==> config.mk <==
export PLATFORM = asap7
export DESIGN_NAME = fw_tile_drain
export DESIGN_NICKNAME = d
export VERILOG_FILES = /design/src/rtl/fw_pkg.sv /design/src/rtl/fw_tile_bank.sv /design/src/rtl/fw_tile_drain.sv
export SDC_FILE = /design/constraint.sdc
export NUM_CORES = 2
export LEC_CHECK = 0
export BUFFER_PORTS_ARGS = -buffer_cell BUFx4_ASAP7_75t_R
export CORE_MARGIN = 1
export CORE_UTILIZATION = 56
export CORNER = BC
export DETAILED_ROUTE_END_ITERATION = 8
export GPL_TIMING_DRIVEN = 0
export PLACE_DENSITY_LB_ADDON = 0.12
export SLEW_MARGIN = 40
export SYNTH_ARGS = -nofsm -noshare
export SYNTH_HDL_FRONTEND = slang
export SYNTH_SLANG_ARGS = --single-unit
==> constraint.sdc <==
# times in ps, capacitances in fF
create_clock -name clk -period 420 [get_ports clk]
set_input_delay 21 -clock clk [delete_from_list [all_inputs] [get_ports clk]]
set_output_delay 21 -clock clk [all_outputs]
set_load 0.5 [all_outputs]
==> src/rtl/fw_pkg.sv <==
// Shared constants and types for the fw output-stream drain.
package fw_pkg;

  localparam int unsigned DATA_W         = 64;
  localparam int unsigned ELEM_W         = 16;
  localparam int unsigned TILE_DIM       = 8;
  // 8x8 elements of ELEM_W bits packed DATA_W/ELEM_W per word -> 16 words
  localparam int unsigned WORDS_PER_TILE = TILE_DIM * TILE_DIM * ELEM_W / DATA_W;
  localparam int unsigned TILE_CNT_W     = 8;
  localparam int unsigned ADDR_W         = $clog2(WORDS_PER_TILE);

  typedef logic [DATA_W-1:0] fw_word_t;

  typedef enum logic [1:0] {
    IDLE,
    LOAD,
    STREAM
  } drain_state_t;

endpackage

==> src/rtl/fw_tile_bank.sv <==
// Ping-pong tile storage: 2 banks x WORDS_PER_TILE words, addressed by
// {bank, word}. Synchronous write, synchronous registered read; the read
// register holds its value whenever no read is issued.
module fw_tile_bank
  import fw_pkg::*;
(
  input  logic            i_clk,
  input  logic            i_rst,
  input  logic            i_we,
  input  logic [ADDR_W:0] i_waddr,
  input  fw_word_t        i_wdata,
  input  logic            i_re,
  input  logic [ADDR_W:0] i_raddr,
  output fw_word_t        o_rdata
);

  fw_word_t r_mem [2*WORDS_PER_TILE];
  fw_word_t r_rdata;

  // Storage array write port (no reset on the array itself).
  always_ff @(posedge i_clk) begin
    if (i_we) r_mem[i_waddr] <= i_wdata;
  end

  // Registered read port; cleared by reset so the stream output reads 0.
  always_ff @(posedge i_clk or posedge i_rst) begin
    if (i_rst)     r_rdata <= '0;
    else if (i_re) r_rdata <= r_mem[i_raddr];
  end

  assign o_rdata = r_rdata;

endmodule

==> src/rtl/fw_tile_drain.sv <==
// Receives fw result words into ping-pong tile banks and streams each
// completed tile to a valid/ready consumer, throttling fw via inhibit.
module fw_tile_drain
  import fw_pkg::*;
(
  input  logic                  clk,
  input  logic                  reset,
  input  logic [DATA_W-1:0]     inD,
  input  logic                  in_valid,
  output logic                  inhibit,
  output logic [DATA_W-1:0]     outD,
  output logic                  out_valid,
  input  logic                  out_ready,
  output logic                  out_last,
  output logic [ADDR_W-1:0]     out_addr,
  output logic [TILE_CNT_W-1:0] out_tile,
  output logic                  overflow
);

  localparam logic [ADDR_W-1:0] LAST_ADDR = ADDR_W'(WORDS_PER_TILE - 1);

  drain_state_t          r_state;
  logic [1:0]            r_full;
  logic                  r_wr_bank;
  logic                  r_rd_bank;
  logic [ADDR_W-1:0]     r_wr_ptr;
  logic [ADDR_W-1:0]     r_rd_addr;
  logic                  r_out_valid;
  logic [TILE_CNT_W-1:0] r_tile;
  logic                  r_overflow;

  logic                  w_hs;
  logic                  w_last;
  logic                  w_release;
  logic                  w_wr_free;
  logic                  w_we;
  logic                  w_drop;
  logic                  w_wr_done;
  logic                  w_re;
  logic [ADDR_W:0]       w_raddr;
  fw_word_t              w_rdata;

  assign w_hs      = r_out_valid && out_ready;
  assign w_last    = r_out_valid && (r_rd_addr == LAST_ADDR);
  assign w_release = w_hs && w_last;
  // A full write bank still takes a word if the reader frees it this edge.
  assign w_wr_free = !r_full[r_wr_bank] || (w_release && (r_rd_bank == r_wr_bank));
  assign w_we      = in_valid && w_wr_free;
  assign w_drop    = in_valid && !w_wr_free;
  assign w_wr_done = w_we && (r_wr_ptr == LAST_ADDR);

  // Read address: word 0 in LOAD, next word on each non-final handshake.
  always_comb begin
    w_re    = 1'b0;
    w_raddr = {r_rd_bank, r_rd_addr};
    if (r_state == LOAD) begin
      w_re    = 1'b1;
      w_raddr = {r_rd_bank, {ADDR_W{1'b0}}};
    end else if ((r_state == STREAM) && w_hs && !w_last) begin
      w_re    = 1'b1;
      w_raddr = {r_rd_bank, r_rd_addr + 1'b1};
    end
  end

  fw_tile_bank u_bank (
    .i_clk   (clk),
    .i_rst   (reset),
    .i_we    (w_we),
    .i_waddr ({r_wr_bank, r_wr_ptr}),
    .i_wdata (inD),
    .i_re    (w_re),
    .i_raddr (w_raddr),
    .o_rdata (w_rdata)
  );

  // Write pointer/bank advance and sticky overflow on dropped words.
  always_ff @(posedge clk or posedge reset) begin
    if (reset) begin
      r_wr_bank  <= 1'b0;
      r_wr_ptr   <= '0;
      r_overflow <= 1'b0;
    end else begin
      if (w_we) begin
        if (w_wr_done) begin
          r_wr_ptr  <= '0;
          r_wr_bank <= !r_wr_bank;
        end else begin
          r_wr_ptr  <= r_wr_ptr + 1'b1;
        end
      end
      if (w_drop) r_overflow <= 1'b1;
    end
  end

  // Bank-full flags: set on the final write of a tile, cleared on release.
  always_ff @(posedge clk or posedge reset) begin
    if (reset) begin
      r_full <= '0;
    end else begin
      if (w_release) r_full[r_rd_bank] <= 1'b0;
      if (w_wr_done) r_full[r_wr_bank] <= 1'b1;
    end
  end

  // Read FSM: wait for a full bank, prime the read, then stream the tile.
  always_ff @(posedge clk or posedge reset) begin
    if (reset) begin
      r_state     <= IDLE;
      r_rd_bank   <= 1'b0;
      r_rd_addr   <= '0;
      r_out_valid <= 1'b0;
      r_tile      <= '0;
    end else begin
      case (r_state)
        IDLE: begin
          if (r_full[r_rd_bank]) r_state <= LOAD;
        end
        LOAD: begin
          r_rd_addr   <= '0;
          r_out_valid <= 1'b1;
          r_state     <= STREAM;
        end
        STREAM: begin
          if (w_hs) begin
            if (w_last) begin
              r_out_valid <= 1'b0;
              r_rd_addr   <= '0;
              r_rd_bank   <= !r_rd_bank;
              r_tile      <= r_tile + 1'b1;
              r_state     <= r_full[!r_rd_bank] ? LOAD : IDLE;
            end else begin
              r_rd_addr   <= r_rd_addr + 1'b1;
            end
          end
        end
        default: r_state <= IDLE;
      endcase
    end
  end

  assign inhibit   = r_full[r_wr_bank];
  assign outD      = w_rdata;
  assign out_valid = r_out_valid;
  assign out_last  = w_last;
  assign out_addr  = r_rd_addr;
  assign out_tile  = r_tile;
  assign overflow  = r_overflow;

endmodule

==> asap7_excerpts/config.mk <==
# Some lines of asap7/config.mk
# A value set with ?= is a default, which the design's own settings replace.
export DONT_USE_CELLS          = *x1p*_ASAP7* *xp*_ASAP7*
export DONT_USE_CELLS          += SDF* ICG*
export MIN_ROUTING_LAYER       ?= M2
export MIN_CLK_ROUTING_LAYER   ?= M4
export MAX_ROUTING_LAYER       ?= M7
==> asap7_excerpts/tech.lef <==
# Some lines of asap7/lef/asap7_tech_1x_201209.lef
LAYER M1
  TYPE ROUTING ;
  DIRECTION VERTICAL ;
  PITCH 0.036 ;
  WIDTH 0.018 ;
END M1
LAYER M2
  TYPE ROUTING ;
  DIRECTION HORIZONTAL ;
  WIDTH 0.018 ;
  PITCH 0.045 0.036 ;
END M2
LAYER M3
  TYPE ROUTING ;
  DIRECTION VERTICAL ;
  PITCH 0.036 ;
  WIDTH 0.018 ;
END M3
LAYER M4
  TYPE ROUTING ;
  DIRECTION HORIZONTAL ;
  PITCH 0.048 ;
  WIDTH 0.024 ;
END M4
LAYER M5
  TYPE ROUTING ;
  DIRECTION VERTICAL ;
  PITCH 0.048 ;
  WIDTH 0.024 ;
END M5
LAYER M6
  TYPE ROUTING ;
  DIRECTION HORIZONTAL ;
  PITCH 0.064 ;
  WIDTH 0.032 ;
END M6
LAYER M7
  TYPE ROUTING ;
  DIRECTION VERTICAL ;
  PITCH 0.064 ;
  WIDTH 0.032 ;
  TYPE ROUTING ;
  DIRECTION VERTICAL ;
END M7
# Some lines of asap7/lef/asap7sc7p5t_28_R_1x_220121a.lef
SITE asap7sc7p5t
  CLASS CORE ;
  SIZE 0.054 BY 0.270 ;
END asap7sc7p5t
==> asap7_excerpts/setRC.tcl <==
# Some lines of asap7/setRC.tcl
# kohm/um and fF/um, for estimates until the routed wires are extracted.
set_layer_rc -layer M2 -resistance 4.62311E-02 -capacitance 1.84542E-01
set_layer_rc -layer M3 -resistance 3.63251E-02 -capacitance 1.53955E-01
set_layer_rc -layer M4 -resistance 2.03083E-02 -capacitance 1.89434E-01
set_layer_rc -layer M5 -resistance 1.93005E-02 -capacitance 1.71593E-01
set_layer_rc -layer M6 -resistance 1.18619E-02 -capacitance 1.76146E-01
set_layer_rc -layer M7 -resistance 1.25311E-02 -capacitance 1.47030E-01
set_wire_rc -signal -resistance 3.23151E-02 -capacitance 1.73323E-01
set_wire_rc -clock -resistance 5.13971E-02 -capacitance 1.44549E-01
==> asap7_excerpts/cells.lib <==
/* An excerpt, not the whole library; the values are those that the flow read. Cells: for some kinds
   of gate, the type with the most instances after synthesis. Some cells of the worst setup path
   after synthesis are included. Some of that path's arcs have their delay table, with only the
   index points near the path's slews and loads. Where several tables fit an arc's edges, the
   slowest sets its delay; tables that set no delay on this path are left out. All files have the
   units and conditions of the first. Everything else is left out. */
/* asap7/lib/NLDM/asap7sc7p5t_AO_RVT_FF_nldm_211120.lib.gz */
library (asap7sc7p5t_AO_RVT_FF_nldm_211120) {
  delay_model : table_lookup;
  capacitive_load_unit (1,ff);
  leakage_power_unit : "1pW";
  time_unit : "1ps";
  voltage_unit : "1V";
  nom_temperature : 0;
  nom_voltage : 0.77;
  operating_conditions (PVT_0P77V_0C) {
    process : 1;
    temperature : 0;
    voltage : 0.77;
  }
  lu_table_template (delay_template_7x7_x1) {
    variable_1 : input_net_transition;
    variable_2 : total_output_net_capacitance;
  }
  cell (AO21x1_ASAP7_75t_R) {
    area : 0.08748;
    leakage_power () {
      value : 82.0151;
    }
    pin (Y) {
      direction : output;
      function : "(A1 * A2) + (B)";
    }
    pin (A1) {
      direction : input;
      capacitance : 0.620008;
    }
    pin (A2) {
      direction : input;
      capacitance : 0.634173;
    }
    pin (B) {
      direction : input;
      capacitance : 0.634463;
    }
  }
  cell (AO221x1_ASAP7_75t_R) {
    area : 0.1458;
    pin (Y) {
      direction : output;
      function : "(A1 * A2) + (B1 * B2) + (C)";
      timing () {
        related_pin : "A2";
        timing_sense : positive_unate;
        timing_type : combinational;
        when : "(A1 * B1 * !B2 * !C)";
        cell_fall (delay_template_7x7_x1) {
          index_1 ("20, 40");
          index_2 ("1.44, 2.88, 5.76");
          values ( \
            "26.5192, 30.7742, 38.1771", \
            "29.3771, 33.7197, 41.1648" \
          );
        }
      }
    }
    pin (A1) {
      direction : input;
      capacitance : 0.524398;
    }
    pin (A2) {
      direction : input;
      capacitance : 0.490212;
    }
    pin (B1) {
      direction : input;
      capacitance : 0.570435;
    }
    pin (B2) {
      direction : input;
      capacitance : 0.537586;
    }
    pin (C) {
      direction : input;
      capacitance : 0.534412;
    }
  }
}
/* asap7/lib/NLDM/asap7sc7p5t_INVBUF_RVT_FF_nldm_220122.lib.gz */
library (asap7sc7p5t_INVBUF_RVT_FF_nldm_211120) {
  lu_table_template (delay_template_7x7_x1) {
    variable_1 : input_net_transition;
    variable_2 : total_output_net_capacitance;
  }
  cell (BUFx2_ASAP7_75t_R) {
    area : 0.0729;
    leakage_power () {
      value : 86.9786;
    }
    pin (Y) {
      direction : output;
      function : "A";
      timing () {
        related_pin : "A";
        timing_sense : positive_unate;
        timing_type : combinational;
        cell_fall (delay_template_7x7_x1) {
          index_1 ("5, 10, 20, 40");
          index_2 ("5.76, 11.52");
          values ( \
            "19.421, 26.363", \
            "21.0313, 27.9712", \
            "24.1683, 31.066", \
            "29.1814, 36.1697" \
          );
        }
      }
    }
    pin (A) {
      direction : input;
      capacitance : 0.577042;
    }
  }
}
/* asap7/lib/NLDM/asap7sc7p5t_OA_RVT_FF_nldm_211120.lib.gz */
library (asap7sc7p5t_OA_RVT_FF_nldm_211120) {
  lu_table_template (delay_template_7x7_x1) {
    variable_1 : input_net_transition;
    variable_2 : total_output_net_capacitance;
  }
  cell (OA211x2_ASAP7_75t_R) {
    area : 0.11664;
    pin (Y) {
      direction : output;
      function : "(A1 * B * C) + (A2 * B * C)";
      timing () {
        related_pin : "C";
        timing_sense : positive_unate;
        timing_type : combinational;
        when : "(A1 * !A2 * B)";
        cell_rise (delay_template_7x7_x1) {
          index_1 ("10, 20");
          index_2 ("1.44, 2.88");
          values ( \
            "20.9652, 23.8461", \
            "22.3236, 25.1895" \
          );
        }
      }
    }
    pin (A1) {
      direction : input;
      capacitance : 0.541166;
    }
    pin (A2) {
      direction : input;
      capacitance : 0.570419;
    }
    pin (B) {
      direction : input;
      capacitance : 0.437017;
    }
    pin (C) {
      direction : input;
      capacitance : 0.447261;
    }
  }
}
/* asap7/lib/NLDM/asap7sc7p5t_SIMPLE_RVT_FF_nldm_211120.lib.gz */
library (asap7sc7p5t_SIMPLE_RVT_FF_nldm_250407) {
  lu_table_template (delay_template_7x7) {
    variable_1 : input_net_transition;
    variable_2 : total_output_net_capacitance;
  }
  cell (NAND3x1_ASAP7_75t_R) {
    area : 0.16038;
    pin (Y) {
      direction : output;
      function : "(!A) + (!B) + (!C)";
      timing () {
        related_pin : "B";
        timing_sense : negative_unate;
        timing_type : combinational;
        cell_rise (delay_template_7x7) {
          index_1 ("5, 10, 20, 40");
          index_2 ("0.72, 1.44");
          values ( \
            "9.29711, 11.3301", \
            "10.8462, 12.8956", \
            "13.9325, 16.2046", \
            "18.5257, 21.4435" \
          );
        }
      }
    }
    pin (A) {
      direction : input;
      capacitance : 1.42068;
    }
    pin (B) {
      direction : input;
      capacitance : 1.38196;
    }
    pin (C) {
      direction : input;
      capacitance : 1.33341;
    }
  }
  cell (NOR2x1_ASAP7_75t_R) {
    area : 0.08748;
    cell_leakage_power : 45.8729;
    leakage_power () {
      value : 45.8729;
    }
    pin (Y) {
      direction : output;
      function : "(!A * !B)";
    }
    pin (A) {
      direction : input;
      capacitance : 1.08944;
    }
    pin (B) {
      direction : input;
      capacitance : 1.10419;
    }
  }
  cell (OR5x1_ASAP7_75t_R) {
    area : 0.11664;
    pin (Y) {
      direction : output;
      function : "(A) + (B) + (C) + (D) + (E)";
      timing () {
        related_pin : "D";
        timing_sense : positive_unate;
        timing_type : combinational;
        cell_fall (delay_template_7x7) {
          index_1 ("20, 40, 80");
          index_2 ("0.72, 1.44, 2.88");
          values ( \
            "33.6021, 36.7786, 41.9195", \
            "36.3921, 39.5975, 44.7668", \
            "40.2084, 43.5131, 48.8743" \
          );
        }
      }
    }
    pin (A) {
      direction : input;
      capacitance : 0.56734;
    }
    pin (B) {
      direction : input;
      capacitance : 0.522478;
    }
    pin (C) {
      direction : input;
      capacitance : 0.520474;
    }
    pin (D) {
      direction : input;
      capacitance : 0.52088;
    }
    pin (E) {
      direction : input;
      capacitance : 0.561649;
    }
  }
}
/* asap7/lib/NLDM/asap7sc7p5t_SEQ_RVT_FF_nldm_220123.lib */
library (asap7sc7p5t_SEQ_RVT_FF_nldm_220123) {
  cell (DFFHQNx1_ASAP7_75t_R) {
    area : 0.2916;
    leakage_power () {
      value : 150.698;
    }
    pin (QN) {
      direction : output;
      function : "IQN";
    }
    pin (CLK) {
      direction : input;
      capacitance : 0.52201;
    }
    pin (D) {
      direction : input;
      capacitance : 0.62135;
    }
    ff (IQN,IQNN) {
      clocked_on : "CLK";
      next_state : "!D";
    }
  }
}
* Word level (Yosys, flattened, before mapping)
Memories as Yosys holds them, arrays and structs flattened. A register that Yosys moved wholly into a read port is not among the register bits.
Index checks and enable logic that the tools add are counted.
** Operators by class
- $lt $le $gt $ge :: 5
- Bitwise operators :: 3
- Multiply operators :: 0
- Divide/modulo/power cells :: 0
- $add $sub $neg :: 3
- Muxes and demuxes :: 30
- Reduce and logical (&&, ||, !) cells :: 24
- Shifts and indexed selects :: 0
- Eq/ne operators :: 8
** Operators by type and width (number)
- $mux W4 :: 5
- $mux W1 :: 15
- $logic_and A1 B1 Y1 :: 11
- $mux W2 :: 5
- $reduce_and A3 Y1 :: 3
- $add A4 B1 Y4 const B :: 2
- $add A8 B1 Y8 const B :: 1
- $eq A4 B4 Y1 const B :: 2
- $pmux W4 S2 :: 1
- $lt A1 B2 Y1 const B :: 3
- $ne A2 B2 Y1 const B :: 3
- $pmux W2 S3 :: 1
- $logic_not A1 Y1 :: 5
- $reduce_and A2 Y1 :: 2
- $and A2 B2 Y2 :: 1
- $demux W1 S1 :: 2
- $eq A2 B1 Y1 const B :: 1
- $eq A2 B2 Y1 const B :: 1
- $ge A1 B1 Y1 const B :: 2
- $logic_not A2 Y1 :: 1
- $not A2 Y2 :: 1
- $or A2 B2 Y2 :: 1
- $pmux W1 S2 :: 1
- $reduce_bool A2 Y1 :: 1
- other kinds (2) :: 2
** Word-level totals
- Memory bits (read-only) :: 0
- Memories kept :: 1
- Memory bits (writable) :: 2048
- Bits in latches :: 0
- Input port bits :: 68
- Output and inout bits :: 80
- Register bits :: 24
** Memories
- u_bank.r_mem :: words 32, width 64, rd ports 1, clocked after Yosys merged registers in 1, wr ports 1, line fw_tile_bank.sv:17 : fw_word_t r_mem [2*WORDS_PER_TILE];

* Logic depth before layout (Yosys ltp)
- Depth after elaboration :: 9
- Depth in mapped cells :: 12

* By module
Synthesis repeated with hierarchy kept, for this count alone.
** Second synthesis, totals
- Cells, all modules :: 10804
- Area, all modules :: 1406.401 um^2
** Modules (own cells, without submodules)
- fw_tile_bank :: times used 1, cells an instance 10674, seq. area each 621.458 um^2, area an instance 1387.681 um^2
- fw_tile_drain :: times used 1, cells an instance 130, seq. area each 9.098 um^2, area an instance 18.721 um^2

* Worst setup path before layout
No wires, ideal clock.
- Kind :: flip-flop to flip-flop
- Start point :: register r_state[0]
- End point :: register u_bank.r_rdata[13] (netlist: u_bank.o_rdata[13]) (read register of u_bank.r_mem)
- Path buffers :: 3
- Cell stages (with the launch flop) :: 11
- Arrival time :: 298.4 ps
- Slack :: 106.8 ps
- Period minus slack after synthesis :: 313.2 ps
- Cells stage by stage :: DFFASRHQNx1 -> INVx1 -> OR5x1 -> AO221x1 -> BUFx2 -> BUFx2 -> BUFx2 -> OA221x2 -> OR4x1 -> NAND3x1 -> OA211x2
** Between the ends
- Cells in the longest elaborated chain, start to end :: 5
- Elaborated cells on any way between the ends :: 8
- Classes of those cells :: eq/ne: 2; mux: 4; reduce/logical: 2
** Ends and longest elaborated chain
- from (decl) :: line fw_tile_drain.sv:22 : drain_state_t r_state;
- from (signal assigned) :: line fw_tile_drain.sv:130 : r_state <= r_full[!r_rd_bank] ? LOAD : IDLE;
- $eq A2 B2 Y1 :: line fw_tile_drain.sv:59 : end else if ((r_state == STREAM) && w_hs && !w_last) begin
- $logic_and A1 B1 Y1 (2 in a row) :: line fw_tile_drain.sv:59
- $mux W4 / $mux W1 (equally long branches) :: line fw_tile_drain.sv:59
- $mux W4 / $mux W1 (equally long branches) :: line fw_tile_drain.sv:56 : if (r_state == LOAD) begin
- to (decl) :: line fw_tile_bank.sv:18 : fw_word_t r_rdata;
Parallel ways exist; a longest one is shown, timed or not.
A chain may end at the register's enable or synchronous reset.

* Worst setup path after layout
- Start point :: register r_rd_addr[1] (netlist: out_addr[1])
- End point :: register u_bank.r_rdata[46] (netlist: u_bank.o_rdata[46]) (read register of u_bank.r_mem)
** Between the ends
- Cells in the longest elaborated chain, start to end :: 6
- Elaborated cells on any way between the ends :: 9
- Classes of those cells :: add/sub: 1; eq/ne: 1; mux: 4; reduce/logical: 3
** Ends and longest elaborated chain
- from (decl) :: line fw_tile_drain.sv:27 : logic [ADDR_W-1:0] r_rd_addr;
- from (signal assigned) :: line fw_tile_drain.sv:132 : r_rd_addr <= r_rd_addr + 1'b1;
- parallel branches: the longest is 6 deep, another holds $add A4 B1 Y4
Parallel ways; which one is timed is not known.

* Use of the excerpt's cells after synthesis
** Cells by type
- AO21x1 :: number 2287, area 200.067 um^2
- NOR2x1 :: number 2059, area 180.121 um^2
- DFFHQNx1 :: number 2048, area 597.197 um^2
- BUFx2 :: number 1153, area 84.054 um^2
- AO221x1 :: number 106, area 15.455 um^2
- OA211x2 :: number 83, area 9.681 um^2
- OR5x1 :: number 3, area 0.350 um^2
- NAND3x1 :: number 2, area 0.321 um^2
- other types (37) :: number 2407, area 338.110 um^2
- all cells :: number 10148, area 1425.355 um^2

* Cell delays on the worst setup path before layout
No wires, ideal clock.
** Launch
- Kind :: flip-flop to flip-flop
- Clock arrival at the launching flip-flop :: 0.0 ps
** Arc by arc
- DFFASRHQNx1 :: pins CLK -> QN, transitions rise -> rise, slew at the input 0.0 ps, fanout 5, output load 3.46 fF, arc delay 46.7 ps, arrival at the output 46.7 ps
- INVx1 :: pins A -> Y, transitions rise -> fall, slew at the input 30.7 ps, fanout 7, output load 5.01 fF, arc delay 22.5 ps, arrival at the output 69.2 ps
- OR5x1 :: pins D -> Y, transitions fall -> fall, slew at the input 30.1 ps, fanout 3, output load 2.50 fF, arc delay 42.0 ps, arrival at the output 111.2 ps
- AO221x1 :: pins A2 -> Y, transitions fall -> fall, slew at the input 20.8 ps, fanout 2, output load 1.62 fF, arc delay 27.2 ps, arrival at the output 138.4 ps
- BUFx2 :: pins A -> Y, transitions fall -> fall, slew at the input 13.2 ps, fanout 10, output load 7.26 fF, arc delay 23.9 ps, arrival at the output 162.2 ps
- BUFx2 :: pins A -> Y, transitions fall -> fall, slew at the input 20.9 ps, fanout 10, output load 5.77 fF, arc delay 24.4 ps, arrival at the output 186.6 ps
- BUFx2 :: pins A -> Y, transitions fall -> fall, slew at the input 17.5 ps, fanout 10, output load 6.72 fF, arc delay 24.5 ps, arrival at the output 211.2 ps
- OA221x2 :: pins A1 -> Y, transitions fall -> fall, slew at the input 19.7 ps, fanout 1, output load 0.63 fF, arc delay 28.0 ps, arrival at the output 239.2 ps
- OR4x1 :: pins D -> Y, transitions fall -> fall, slew at the input 8.0 ps, fanout 1, output load 1.34 fF, arc delay 28.4 ps, arrival at the output 267.6 ps
- NAND3x1 :: pins B -> Y, transitions fall -> rise, slew at the input 13.2 ps, fanout 1, output load 0.45 fF, arc delay 11.0 ps, arrival at the output 278.6 ps
- OA211x2 :: pins C -> Y, transitions rise -> rise, slew at the input 13.4 ps, fanout 1, output load 0.62 fF, arc delay 19.8 ps, arrival at the output 298.4 ps
** End of the path
- Arrival time :: 298.4 ps
- Required time :: 405.2 ps
- Slack :: 106.8 ps

==> run_results.csv <==
group,metric,value,unit
floorplan,core,0.002530,mm^2
floorplan,io-pin-count,148,
pwr,p_sw,15460,uW
final_layout,finish.utilization,61.32,%
clocking,insertion_delay,94,ps
worst_setup_path,cp_max_fo,10,
status,violations,"setup timing",
detailed_routing,drc_errors,0,
synthesis,ys_top_cells_by_area,"DFFHQNx1 (42%), AO21x1 (14%), NOR2x1 (13%), BUFx2 (5.9%), AOI211x1 (3.7%)",
detailed_routing,wl_m4,8.457,mm
global_route,grt_pass1_vias,93220,
final_layout,layout.nets,10930,
synthesis,yosys.area.top_type_share,41.90,%
sta,slew_violations,0,
detailed_routing,wire_per_inst,4.267,um
sta,layout_setup_ws,-3.127,ps
global_route,gr-total-overflow,0,
sta,hold_violations,0,
detailed_routing,wl,49.13,mm
place,port_buffers,147,
final_layout,instances_no_fill,11520,
worst_setup_path,path_cells,"BUFx3 -> NOR3x1 -> AND5x1 -> AOI221x1 -> NAND2x1 -> BUFx2 -> OAI22x1 -> OR4x1 -> AO21x1 -> OA211x2",
sta,fmax,2363,MHz
place,dp_cells,10940,
synthesis,ys_seq_area_share,44.24,%
synthesis,synth-simple-area-share,17.15,%
place,place_congestion,0.6857,
sta,worst_pin_slew,140.5,ps
pwr,p_comb_share,43.3,%
synthesis,synth-main-ff-cell,"DFFHQNx1",
global_route,grt_max_degree,37,
synthesis,yosysTopAreaCell,"DFFHQNx1",
worst_setup_path,crit_family,"simple AND/OR/NAND/NOR gates",
detailed_routing,via_count,110300,
final_layout,drive_gt1_share,25.46,%
synthesis,synth_comb_area_leader,"compound AO/OA/AOI/OAI gates",
worst_setup_path,start_kind,"register",
detailed_routing,dr.pass1.iters,6,
sta,rsz0062_at_grt,"true",
clocking,h-tree-depth,3,
worst_setup_path,endpoint_kind,"register",
clocking,clock-sinks,2136,
clocking,cts_buffer_depth,3,
min_path,hp-class,"in2reg",
final_layout,antenna-diode-count,0,
min_path,hp-start,"inD[21]",
global_route,grt_pass1_wl,65.92,mm
detailed_routing,wl_m3,23.80,mm
synthesis,synthesis.instances,10150,
pwr,seqPwrFrac,40.2,%
sta,min_period_over_period,100.7,%
synthesis,yosys.cell_count.top_type,"AO21x1",
floorplan,die_width,52.45,um
clocking,path_clk_slew,17,ps
pwr,switching_share,35.64,%
sta,slew_headroom,56.08,%
detailed_routing,postRouteAntennaNets,0,
synthesis,synth_fa_ha_area_share,0,%
synthesis,synthArstFlopShare,4.120,%
sta,fin_hold_ws,15.99,ps
worst_setup_path,reg2regPathDepth,10,
final_layout,multi_input_area,701.4,um^2
worst_setup_path,r2r_slack,-3,ps
worst_setup_path,worstReg2RegStart,"out_addr[1]",
worst_setup_path,worst_path_max_delay_cell,"NAND2x1",
floorplan,die_area,0.002751,mm^2
final_layout,fill_cells,12780,
synthesis,synth_cell_type_count,45,
pwr,p_per_area,27960,mW/mm^2
synthesis,synth_xor_area_share,0.1360,%
clocking,cts_buffers,109,
synthesis,synth_compound_area_share,31.92,%
floorplan,rows,186,
detailed_routing,drtIter0Drc,2847,
min_path,holdPathEnd,"u_bank.r_mem[31][21]",
detailed_routing,viasPerCell,9.580,
place,dp_slack,14.15,ps
clocking,cts_tree,"built",
worst_setup_path,max_stage_delay,67,ps
sta,fin_crit,423.1,ps
worst_setup_path,path_depth,10,
global_route,track_usage,20.37,%
pwr,peakVddDrop,10770,uV
synthesis,syn_area,0.001425,mm^2
final_layout,register_area,630.6,um^2
status,status,"finished, violations left",
worst_setup_path,crit_arrival,508,ps
floorplan,chipHeight,52.45,um
sta,setup_violations,9,
sta,fin_skew,17.55,ps
pwr,internal_power,27920,uW
job,drv_cap,0,
final_layout,area_growth,8.845,%
pwr,p_clk_share,16.5,%
synthesis,yosysWarningCount,1,
synthesis,ys_seq_elements,2136,
worst_setup_path,required,505,ps
min_path,hold_depth,6,
synthesis,syn_area_per_cell,0.1405,um^2
worst_setup_path,critPathBufInv,2,
worst_setup_path,crit_type,"reg2reg",
detailed_routing,wl_m2,14.52,mm
clocking,cts_root_buf,"BUFx16f",
floorplan,start_util,56.33,%
worst_setup_path,rr_endpoint,"u_bank.o_rdata[46]",
place,dp_hpwl,37.34,mm
synthesis,yosys-top-cells-count,"AO21x1 (2287), NOR2x1 (2059), DFFHQNx1 (2048)",
pwr,p_leak,0.9074,uW
[sequential cells by signal, indices dropped and copies added (netlist names)]
signal and count:
r_full 2, overflow 1, out_valid 1, out_addr 4
u_bank.r_mem 2048, r_wr_ptr 4, r_rd_bank 1, r_state 2
r_wr_bank 1, out_tile 8, u_bank.o_rdata 64
[cell usage in the layout, fill, tap and decap left out, types with 65 or more instances in the layout]
master | synthesis | routed
OAI22x1 | 65 | 65
BUFx4 | 4 | 152
AND2x2 | 277 | 277
AO21x1 | 2287 | 2287
AO221x1 | 106 | 106
OA31x2 | 160 | 160
NOR2x1 | 2059 | 2059
AND4x1 | 121 | 121
AOI221x1 | 187 | 187
TIEHIx1 | 1 | 88
AND3x1 | 166 | 166
AO32x1 | 317 | 317
AOI211x1 | 299 | 299
OA21x2 | 245 | 245
INVx1 | 87 | 86
BUFx24 | 0 | 110
BUFx2 | 1153 | 1522
OA211x2 | 83 | 83
DFFHQNx1 | 2048 | 2048
DFFASRHQNx1 | 88 | 88
AOI22x1 | 111 | 111
OR4x1 | 68 | 68
[logic make-up (layout without fill, tap and decap cells)]
family / Yosys count / after routing
DFF: 2136 / 2136
buffers and inverters: 1280 / 2001
xor gates and xnor gates: 12 / 12
AOI/OAI and AO/OA: 3964 / 3964
other: 1 / 88
and+or+nand+nor: 2755 / 2755
[stage by stage]
step	power, uW	setup TNS [ps]	area [um^2]
2_1_floorplan	32240	0	1429
3_3_place_gp	35570	0	1460
3_5_place_dp	35770	0	1461
4_1_cts	42870	0	1551
5_1_grt	44000	-0.2462	1551
6_report	43380	-17.11	1551
[power by group through the flow]
| stage | logic, uW | registers (uW) | clock network [uW] |
|---|---|---|---|
| floorplan | 15000 | 17300 | 0 |
| global placement | 18000 | 17600 | 0 |
| detailed placement | 18100 | 17600 | 0 |
| CTS | 18400 | 17400 | 7100 |
| global route | 19100 | 17600 | 7300 |
| finish | 18800 | 17400 | 7160 |
[metal layers]
layer / share of wire, % / track usage, %
M7: 0.12 / 0.2230
M5: 4.4 / 5.550
M4: 17 / 10.11
M3: 48 / 42.21
M6: 0.30 / 0.2161
M2: 30 / 41.54
[how the worst max path moves through the flow]
stage	slack [ps]	end	from
floorplan	107	u_bank.o_rdata[13]	r_state[0]
global placement	16	u_bank.o_rdata[63]	out_addr[1]
detailed placement	14	u_bank.o_rdata[63]	out_addr[1]
CTS	1	u_bank.o_rdata[63]	out_addr[1]
global route	-0.2	u_bank.o_rdata[45]	r_state[1]
finish	-3	u_bank.o_rdata[46]	out_addr[1]
[worst reg2reg max path: cells and delay by family, from the launching register on]
| kind | cells | stage delay (ps) |
|---|---|---|
| AND/OR/NAND/NOR | 4 | 166 |
| flip-flops | 1 | 40 |
| AO/OA/AOI/OAI | 4 | 118 |
| buffers and inverters | 2 | 90 |
[timing repair]
item / 4_1_cts / 5_1_grt
endpoints found under the setup margin: 0 / 30
resized for setup: 0 / 7
setup buffers: 0 / 0
hold endpoints to repair: 2114 / 0
hold buffers: 364 / 0
[final cells by class]
class,instances,area share (%)
well taps,560,1.053
inverters,88,0.2509
multi-input cells,6731,45.21
clock buffers,167,3.764
clock inverters,41,0.3374
flip-flops and latches,2136,40.64
plain buffers,1192,5.778
repair buffers,513,2.719
tie cells,88,0.2481
Power figures use the tool's default switching activity.
